<file path="config.mk">
export PLATFORM = ihp-sg13g2
export DESIGN_NAME = matmul_sequencer
export DESIGN_NICKNAME = d
export VERILOG_FILES = /design/src/rtl/matmul_sequencer.sv
export SDC_FILE = /design/constraint.sdc
export NUM_CORES = 1
export LEC_CHECK = 0
export BUFFER_PORTS_ARGS = -buffer_cell sg13g2_buf_2
export CORE_ASPECT_RATIO = 0.9
export CORE_MARGIN = 20
export CORE_UTILIZATION = 57
export DETAILED_ROUTE_END_ITERATION = 16
export HOLD_SLACK_MARGIN = 0.08
export PLACE_DENSITY = 0.92
export REMOVE_ABC_BUFFERS = 1
export SLEW_MARGIN = 40
export SYNTH_ARGS = -nofsm -noshare
export SYNTH_HDL_FRONTEND = slang
export SYNTH_SLANG_ARGS = --single-unit
export TNS_END_PERCENT = 1
</file>
<file path="constraint.sdc">
create_clock -name fast_clock -period 1.3 [get_ports fast_clock]
set_input_delay 0.065 -clock fast_clock [delete_from_list [all_inputs] [get_ports fast_clock]]
set_output_delay 0.065 -clock fast_clock [all_outputs]
set_load 0.1 [all_outputs]
</file>
<file path="src/rtl/matmul_sequencer.sv">
// Sequencer for one N x N by N x N matrix multiply on a shared datapath:
// walks i, j, k row-major, issuing A/B reads, MAC enables and C writes.
module matmul_sequencer #(
    parameter int N      = 2,
    parameter int ADDR_W = 8
) (
    input  logic              fast_clock,
    input  logic              reset_n,
    input  logic              start_process,
    output logic              rd_en,
    output logic [ADDR_W-1:0] a_addr,
    output logic [ADDR_W-1:0] b_addr,
    output logic              mac_clear,
    output logic              mac_en,
    output logic              c_we,
    output logic [ADDR_W-1:0] c_addr,
    output logic              busy,
    output logic              done,
    output logic [2:0]        state_dbg
);
    localparam int                CW   = $clog2(N);
    localparam logic [CW-1:0]     LAST = CW'(N - 1);
    localparam logic [ADDR_W-1:0] STEP = ADDR_W'(N);

    typedef enum logic [2:0] {
        S_IDLE  = 3'd0,
        S_CLEAR = 3'd1,
        S_ISSUE = 3'd2,
        S_WAIT  = 3'd3,
        S_WRITE = 3'd4,
        S_DONE  = 3'd5
    } state_t;

    state_t            state;
    logic [CW-1:0]     i;
    logic [CW-1:0]     j;
    logic [CW-1:0]     k;
    logic [ADDR_W-1:0] a_base;

    assign state_dbg = state;

    // start_process is a level request consumed only in IDLE; rd_en, mac_en and
    // c_we are single-cycle strobes, the datapath never back-pressures them.
    always_ff @(posedge fast_clock) begin
        if (!reset_n) begin
            state     <= S_IDLE;
            i         <= '0;
            j         <= '0;
            k         <= '0;
            a_base    <= '0;
            rd_en     <= 1'b0;
            a_addr    <= '0;
            b_addr    <= '0;
            mac_clear <= 1'b0;
            mac_en    <= 1'b0;
            c_we      <= 1'b0;
            c_addr    <= '0;
            busy      <= 1'b0;
            done      <= 1'b0;
        end else begin
            mac_en    <= rd_en;
            rd_en     <= 1'b0;
            mac_clear <= 1'b0;
            c_we      <= 1'b0;
            done      <= 1'b0;
            case (state)
                S_IDLE: begin
                    if (start_process) begin
                        state     <= S_CLEAR;
                        mac_clear <= 1'b1;
                        busy      <= 1'b1;
                    end
                end
                S_CLEAR: begin
                    state  <= S_ISSUE;
                    rd_en  <= 1'b1;
                    k      <= '0;
                    a_addr <= a_base;
                    b_addr <= ADDR_W'(j);
                end
                S_ISSUE: begin
                    if (k == LAST) begin
                        state  <= S_WAIT;
                        a_addr <= '0;
                        b_addr <= '0;
                    end else begin
                        rd_en  <= 1'b1;
                        k      <= k + CW'(1);
                        a_addr <= a_addr + ADDR_W'(1);
                        b_addr <= b_addr + STEP;
                    end
                end
                S_WAIT: begin
                    // The last operand pair lands in the MAC during this cycle.
                    state  <= S_WRITE;
                    c_we   <= 1'b1;
                    c_addr <= a_base + ADDR_W'(j);
                    k      <= '0;
                end
                S_WRITE: begin
                    c_addr <= '0;
                    if (i == LAST && j == LAST) begin
                        state <= S_DONE;
                        done  <= 1'b1;
                    end else begin
                        state     <= S_CLEAR;
                        mac_clear <= 1'b1;
                        if (j == LAST) begin
                            j      <= '0;
                            i      <= i + CW'(1);
                            a_base <= a_base + STEP;
                        end else begin
                            j <= j + CW'(1);
                        end
                    end
                end
                S_DONE: begin
                    state  <= S_IDLE;
                    busy   <= 1'b0;
                    i      <= '0;
                    j      <= '0;
                    a_base <= '0;
                end
                default: begin
                    state <= S_IDLE;
                    busy  <= 1'b0;
                end
            endcase
        end
    end
endmodule

</file>
Word-level counts from Yosys, hierarchy flattened
Index checks and enable logic that the tools add are counted.
{ "totals": {"register_bits": 44, "inputBits": 3, "wordCells": 73} }
{ "classes": {"add_sub_neg": 7, "eq_ne": 9, "muxes": 29, "bitwise": 1, "n_reduce_logical": 13} }
{ "op_table": {"columns": ["op", "n"], "rows": [
  ["one-hot mux 8 bit (2 select lines)", 4],
  ["2-to-1 mux 8 bit", 4],
  ["adder 8 x 2 -> 8 bit (second input constant)", 2],
  ["one-hot mux 3 bit (5 select lines)", 1],
  ["one-hot mux 1 bit (2 select lines)", 6],
  ["2-to-1 mux 1 bit", 11],
  ["2-to-1 mux 3 bit", 3],
  ["adder 8 x 1 -> 8 bit", 1],
  ["adder 8 x 1 -> 8 bit (second input constant)", 1],
  ["inequality test 2 bit (second input constant)", 4],
  ["AND reduction 2 bit", 4],
  ["nonzero test 2 bit", 4],
  ["== test 3 x 2 -> 1 bit (second input constant)", 2],
  ["== test 3 bit (second input constant)", 2],
  ["OR reduction 4 bit", 1],
  ["adder 1 bit (second input constant)", 3],
  ["== test 3 x 1 -> 1 bit (second input constant)", 1],
  ["zero test 3 bit", 1],
  ["AND reduction 3 bit", 1],
  ["OR reduction 2 bit", 1],
  ["logical AND 1 bit", 1],
  ["inverter 1 bit", 1]
]} }

Depth between registers and ports, before layout
Gate-level depths: netlist of the first run.
{ "depth": {"ltp_word": 4, "depth_mapped": 7, "mapped_depth_nobuf": 5} }

Worst setup path after synthesis of the first run
No wires, ideal clock.
{ "synth_path": {"path_type": "register to register", "startpoint": "reg state[0], in the netlist state_dbg[0]", "endpoint": "reg b_addr[7]", "t_arrival_ps": 1285, "path_slack_ps": -109, "path_stages_with_launch": 7, "n_path_buf": 1, "synth_period_minus_slack_ps": 1409, "cell_sequence": "dfrbpq_1 > buf_8 > xnor2_1 > nor4_2 > nand4_1 > xor2_1 > nor2_1"} }
{ "synth_between": {"elab_chain_cells": 2} }
{ "synth_rtl": {"columns": ["element", "line_no", "text"], "rows": [
  ["from (decl)", "34", "state_t state;"],
  ["from (signal assigned)", "46", "state <= S_IDLE;"],
  ["from (signal assigned)", "69", "state <= S_CLEAR;"],
  ["from (signal assigned)", "75", "state <= S_ISSUE;"],
  ["== test 3 x 2 -> 1 bit or == test 3 x 1 -> 1 bit (tied branches)", "66", "case (state)"],
  ["one-hot mux 8 bit (2 select lines) or nonzero test 2 bit (tied branches)", null, null],
  ["to (signal assigned)", "79", "b_addr <= ADDR_W'(j);"],
  ["to (signal assigned)", "90", "b_addr <= b_addr + STEP;"],
  ["to (decl)", "12", "output logic [ADDR_W-1:0] b_addr,"]
]} }
Parallel ways exist; a longest one is shown, timed or not.
A chain may end at the register's enable or synchronous reset.

Final worst setup path of the first run
{ "layout_path": {"startpoint": "reg state[0], in the netlist state_dbg[0]", "endpoint": "reg b_addr[0]"} }
Same word-level chain as after synthesis.

==> metrics.csv, run 1 <==
metric;value;unit
Power Density;700;nW/um^2
Setup CP Type;reg -> reg;
FILL cells;319;
R2R setup slack;0.12;ns
clock transition at the registers of the reported paths;0.05;ns
Setup Buffers After CTS;0;
Slew headroom;85.8;%
Final min period;1.18;ns
Worst-Skew Late Latency;0.23;ns
area share of xor/xnor cells in the synthesized design;4.36;%
WL final;7290;um
commonest non-fill, non-tap cell in the layout;tiehi;
Metal4 WL;279;um
slew at the pin closest to its max-slew limit;0.357;ns
FP Rows;20;
wire length on Metal2;3800;um
Die H;119;um
multiplexer area fraction after synthesis;0;%
Die W;128;um
max cap viols;0;
die area;15300;um^2
number of DRC markers in iteration 0;155;
Compound-Gate Fraction of Synth Area;14.3;%
Vias;1906;
Yosys reg bits;43;
sequential fraction of the synthesis area;52.7;%
RSZ-0062 raised after global routing;yes;
Yosys Warn Count;1;
Fmax;0.844;GHz
Setup WS pre-CTS;0.0930;ns
Hold Crit Class;in -> reg;
Worst Clk Skew;0.00479;ns
initial antenna violation count;0;
first drt pass iteration count;4;
largest net degree at the start of global routing;9;
Avg Inst Size Synth;16.7;um^2
post-synthesis simple-gate area fraction;23.5;%
reg-to-reg startpoint;state_dbg[0];
worst-case hold path end point;mac_clear;
most used cell, CP;o21ai_1;
TritonCTS clock tree;built;
antenna viol nets, final;0;
grt total ovfl;0;
r2r endpoint;b_addr[0];
IO buf count;35;
crit path max-delay cell type;o21ai_1;
drt via density;5.72;
root buffer cell;buf_4;
Finish-stage setup viols;0;
Area Overhead vs Synth;19.1;%
final hold violations;0;
pins over their fanout limit;0;
routed length per instance;21.9;um
clock sink count;43;
Global Route Usage Sum;6.82;%
required time of the critical path;1.40;ns
most frequent cells in the layout;tiehi (43), dfrbpq_1 (42), buf_2 (37);
GPL Wtd Cong;0.484;
CP Capture Type;register;
Hold Slack;0.0953;ns
Reg2Reg Depth;4;
Pins Over Slew Limit;0;
Core ar.;6640;um^2
final critical-path share of the clock period;91.1;%
CP max FO;7;
largest stage delay on the critical path;0.32;ns
VDD IR max;0.00577;V
CTS Buf Count;9;
detailed-placement wirelength estimate;5750;um
DRC Markers;0;
share of layout cells above drive strength 1;15.3;%
largest family of logic cells by synthesized area;simple AND/OR/NAND/NOR gates;
H-tree levels;3;
antenna cell count;0;
worst hold stages;3;
Mapped Area;4000;um^2
Unique masters post-synth;29;
initial core utilization;60.2;%
Metal3 WL post-DR;3210;um
num tapcells;0;
Nets;333;
synthesized instance count;240;
TNS Setup;0;ns
first-pass GRT wire length;11500;um
vias in the first global route;1880;
status;complete, no violations;
P_leak;137;nW
hold path start;start_process;
post-route setup slack;0.116;ns
Critical Path AT;1.28;ns
Worst Setup Start Kind;register;
crit-path cells;xnor2_1 > or2_1 > o21ai_1 > o21ai_1;
boundary pin count;36;
CTS max path bufs;2;
==> cell usage after synthesis <==
master    instances  area share, %
a22oi_1           5            1.4
nand2_1          14            2.5
and3_1            4            1.3
xnor2_1           5            1.8
xor2_1            7            2.5
inv_1             8            1.1
nor2_1           36            6.5
and4_1            2           0.73
nor2b_1           8            1.8
a221oi_1         11            4.0
a21o_1            4            1.3
dfrbpq_1         43             53
nor2b_2           1           0.32
nor2_2            1           0.27
nand3_1           8            1.8
or2_1             3           0.68
and2_1           15            3.4
a21oi_1          12            2.7
buf_8             2            1.2
buf_1             8            1.5
or3_1             3           0.95
nor4_2            1           0.54
nand2b_1          1           0.23
buf_2             4           0.91
o21ai_1          22            5.0
tiehi             1           0.18
nor3_1            8            1.8
nand4_1           2           0.54
buf_4             1           0.36
==> flip-flops by register name (all words and copies together), names as in the netlist <==
signal	cells
done	1
k	1
j	1
c_we	1
state_dbg	3
i	1
busy	1
mac_clear	1
b_addr	8
a_base	7
a_addr	8
rd_en	1
c_addr	8
mac_en	1
==> repair_timing <==
| action | 4_1_cts | 5_1_grt |
|---|---|---|
| endpoints found under the hold margin | 4 | 0 |
| resized for setup | 0 | 2 |
| endpoints found under the setup margin | 0 | 6 |
| hold buffers | 1 | 0 |
==> layer usage <==
metal | GRT usage [%] | share of wire (%) | up-vias
Metal5 | 0 | 0 | -
Metal4 | 0 | 3.8 | 0
Metal3 | 11.0 | 44 | 58
Metal2 | 16.9 | 52 | 847
Metal1 | - | - | 1001
==> cells by family (layout without fill, tap and decap cells) <==
logic type | after synthesis | in the layout
buffers and inverters | 23 | 74
and+or+nand+nor | 107 | 107
xor gates and xnor gates | 12 | 12
DFF | 43 | 43
AOI/OAI and AO/OA | 54 | 54
other | 1 | 43
==> stage by stage <==
stage / util [%] / total power, mW / std cells / instance area, um^2
2_1_floorplan: - / 2.59 / 267 / 4150
3_3_place_gp: 69.0 / 2.76 / 318 / 4580
3_5_place_dp: 69.0 / 2.78 / 318 / 4580
4_1_cts: 71.7 / 3.34 / 333 / 4760
5_1_grt: 71.7 / 3.47 / 333 / 4760
6_report: 71.7 / 3.33 / 333 / 4760
==> worst max-delay path by stage <==
stage / start / to / slack (ns) / cells past startpoint
floorplan: state_dbg[1] / a_addr[7] / -0.25 / 5
global placement: state_dbg[2] / a_base[7] / 0.17 / 6
detailed placement: state_dbg[1] / a_addr[1] / 0.09 / 6
CTS: state_dbg[1] / a_addr[1] / 0.07 / 6
global route: state_dbg[0] / b_addr[0] / -0.006 / 4
finish: state_dbg[0] / b_addr[0] / 0.12 / 4
==> worst max-delay path: cells and delay by family, from the launching register on <==
family | cells | cell delay [ns]
flip-flops | 1 | 0.25
XOR/XNOR | 1 | 0.16
AO/OA/AOI/OAI | 2 | 0.44
AND/OR/NAND/NOR | 1 | 0.20
==> report_power, final <==
group	switching (mW)	total (mW)	internal [mW]
clock network	0.296	0.562	0.266
registers	0.0590	1.97	1.92
logic	0.602	0.797	0.196
total	0.957	3.33	2.38
==> final cells by class <==
type	count	area (um^2)	area share, %
flip-flops and latches	43	2110	44.2
clock inverters	5	27.2	0.571
clock buffers	9	131	2.74
multi-input cells	173	1690	35.5
repair buffers	52	454	9.52
inverters	8	43.5	0.914
tie cells	43	312	6.55
(Power assumes the default switching activity.)
==> run 2, diff against run 1 <==
BUFFER_PORTS_ARGS = -buffer_cell sg13g2_buf_4   (was -buffer_cell sg13g2_buf_2)
==> run 2 against run 1 <==
  * Utilization rose by 2.9 points
  * Combinational power increased by 4.8%
  * Highest routed layer unchanged
  * Worst setup slack better by 0.0058 ns
  * Power is 1.3% higher
  * Global-route usage shrank 0.10 points
  * Non-clock buffer count up 1
  * Critical path depth increased by 2
==> metrics.csv, run 2 (synthesized netlist as in run 1, its figures left out) <==
metric;value;unit
Logic pwr share;24.7;%
Core ar.;6640;um^2
Hold Slack;0.0914;ns
Area Overhead vs Synth;23.9;%
Vias;1878;
Setup CP Type;reg -> reg;
Final min period;1.18;ns
Nets;334;
Pint;2.42;mW
final critical-path share of the clock period;90.7;%
initial antenna violation count;0;
largest net degree at the start of global routing;9;
FP Rows;20;
required time of the critical path;1.39;ns
Worst Clk Skew;0.00991;ns
VDD IR max;0.00663;V
Fmax;0.848;GHz
biggest regs;a_addr x8, b_addr x8, c_addr x8;
Sw Ratio;28.4;%
crit-path cells;nor2b_1 > nand2_1 > buf_1 > o21ai_1 > nand3_1 > o21ai_1;
Global Route Usage Sum;6.72;%
first-pass GRT wire length;11400;um
first drt pass iteration count;4;
drt via density;5.62;
CTS hold repair buffers;0;
slew at the pin closest to its max-slew limit;0.258;ns
boundary pin count;36;
routed length per instance;21.5;um
initial core utilization;60.2;%
GPL Wtd Cong;0.487;
status;complete, no violations;
Clk pwr share;16.8;%
pins over their fanout limit;0;
CP Capture Type;register;
Finished Core Util;74.6;%
H-tree levels;3;
Switch Pwr;0.960;mW
TNS Setup;0;ns
antenna cell count;0;
Worst-Skew Late Latency;0.23;ns
Die H;119;um
Critical Path AT;1.26;ns
clock transition at the registers of the reported paths;0.04;ns
Setup WS pre-CTS;0.116;ns
Pins Over Slew Limit;0;
Die W;128;um
largest stage delay on the critical path;0.27;ns
Power Density;681;nW/um^2
area of the multi-input gates;1690;um^2
root buffer cell;buf_4;
TritonCTS clock tree;built;
grt total ovfl;0;
detailed-placement wirelength estimate;5630;um
final hold violations;0;
CTS Buf Count;9;
WL final;7180;um
Worst Setup Start Kind;register;
post-route setup slack;0.121;ns
Hold Crit Class;in -> reg;
Metal3 WL post-DR;3120;um
most used cell, CP;o21ai_1;
share of layout cells above drive strength 1;15.0;%
vias in the first global route;1829;
Flop pwr share;58.5;%
Metal4 WL;285;um
CTS max path bufs;2;
antenna viol nets, final;0;
crit path max-delay cell type;dfrbpq_1;
wire length on Metal2;3770;um
P_leak;131;nW
num tapcells;0;
RSZ-0062 raised after global routing;no;
IO buf count;35;
max cap viols;0;
clock sink count;43;
Slew headroom;89.7;%
CP max FO;7;
die area;15300;um^2
most frequent cells in the layout;buf_4 (44), dfrbpq_1 (43), tiehi (43);
DRC Markers;0;
Finish-stage setup viols;0;
FILL cells;305;
commonest non-fill, non-tap cell in the layout;buf_4;
number of DRC markers in iteration 0;95;
register area;2110;um^2
run 2: layer usage:
metal	global-route usage (%)	vias up	part of all wire [%]
Metal2	17.0	802	53
Metal3	10.5	69	43
Metal4	0.0616	0	4.0
Metal1	-	1007	-
Metal5	0	-	0
run 2: worst paths after layout:
check | startpoint | endpoint | slack (ns) | cells after the start
worst min-delay path | start_process | mac_clear | 0.09 | 3
worst max register to register | state_dbg[1] | a_addr[7] | 0.12 | 6
worst min register to register | rd_en | mac_en | 0.29 | 1
worst max-delay path | state_dbg[1] | a_addr[7] | 0.12 | 6
run 2: power groups by stage:
stage	sequential, mW	combinational [mW]	clock (mW)
6_report	1.97	0.835	0.566
3_5_place_dp	2.00	0.821	0
4_1_cts	1.97	0.827	0.577
5_1_grt	1.98	0.894	0.633
3_3_place_gp	1.99	0.807	0
2_1_floorplan	2.30	0.286	0
run 2: final cells by class:
type	count	share of cell area (%)
inverters	8	0.879
repair buffers	53	13.0
flip-flops and latches	43	42.5
tie cells	43	6.30
clock buffers	9	2.64
clock inverters	5	0.549
multi-input cells	173	34.2
run 2: critical path, delay by kind of cell (launching register included):
kind            cells  cell delay, ns
buf+inv             1            0.13
compound gates      2            0.18
flops               1            0.27
simple gates        3            0.45
run 2: per-stage QoR:
stage	instance area [um^2]	total power, mW	std cells
finish	4960	3.38	334
detailed placement	4780	2.82	319
CTS	4940	3.38	333
global placement	4780	2.80	319
floorplan	4150	2.59	267
global route	4960	3.51	334
run 2: repair_timing:
action / CTS / global route
endpoints found under the setup margin: 0 / 2
setup buffers: 0 / 1
resized for setup: 0 / 1
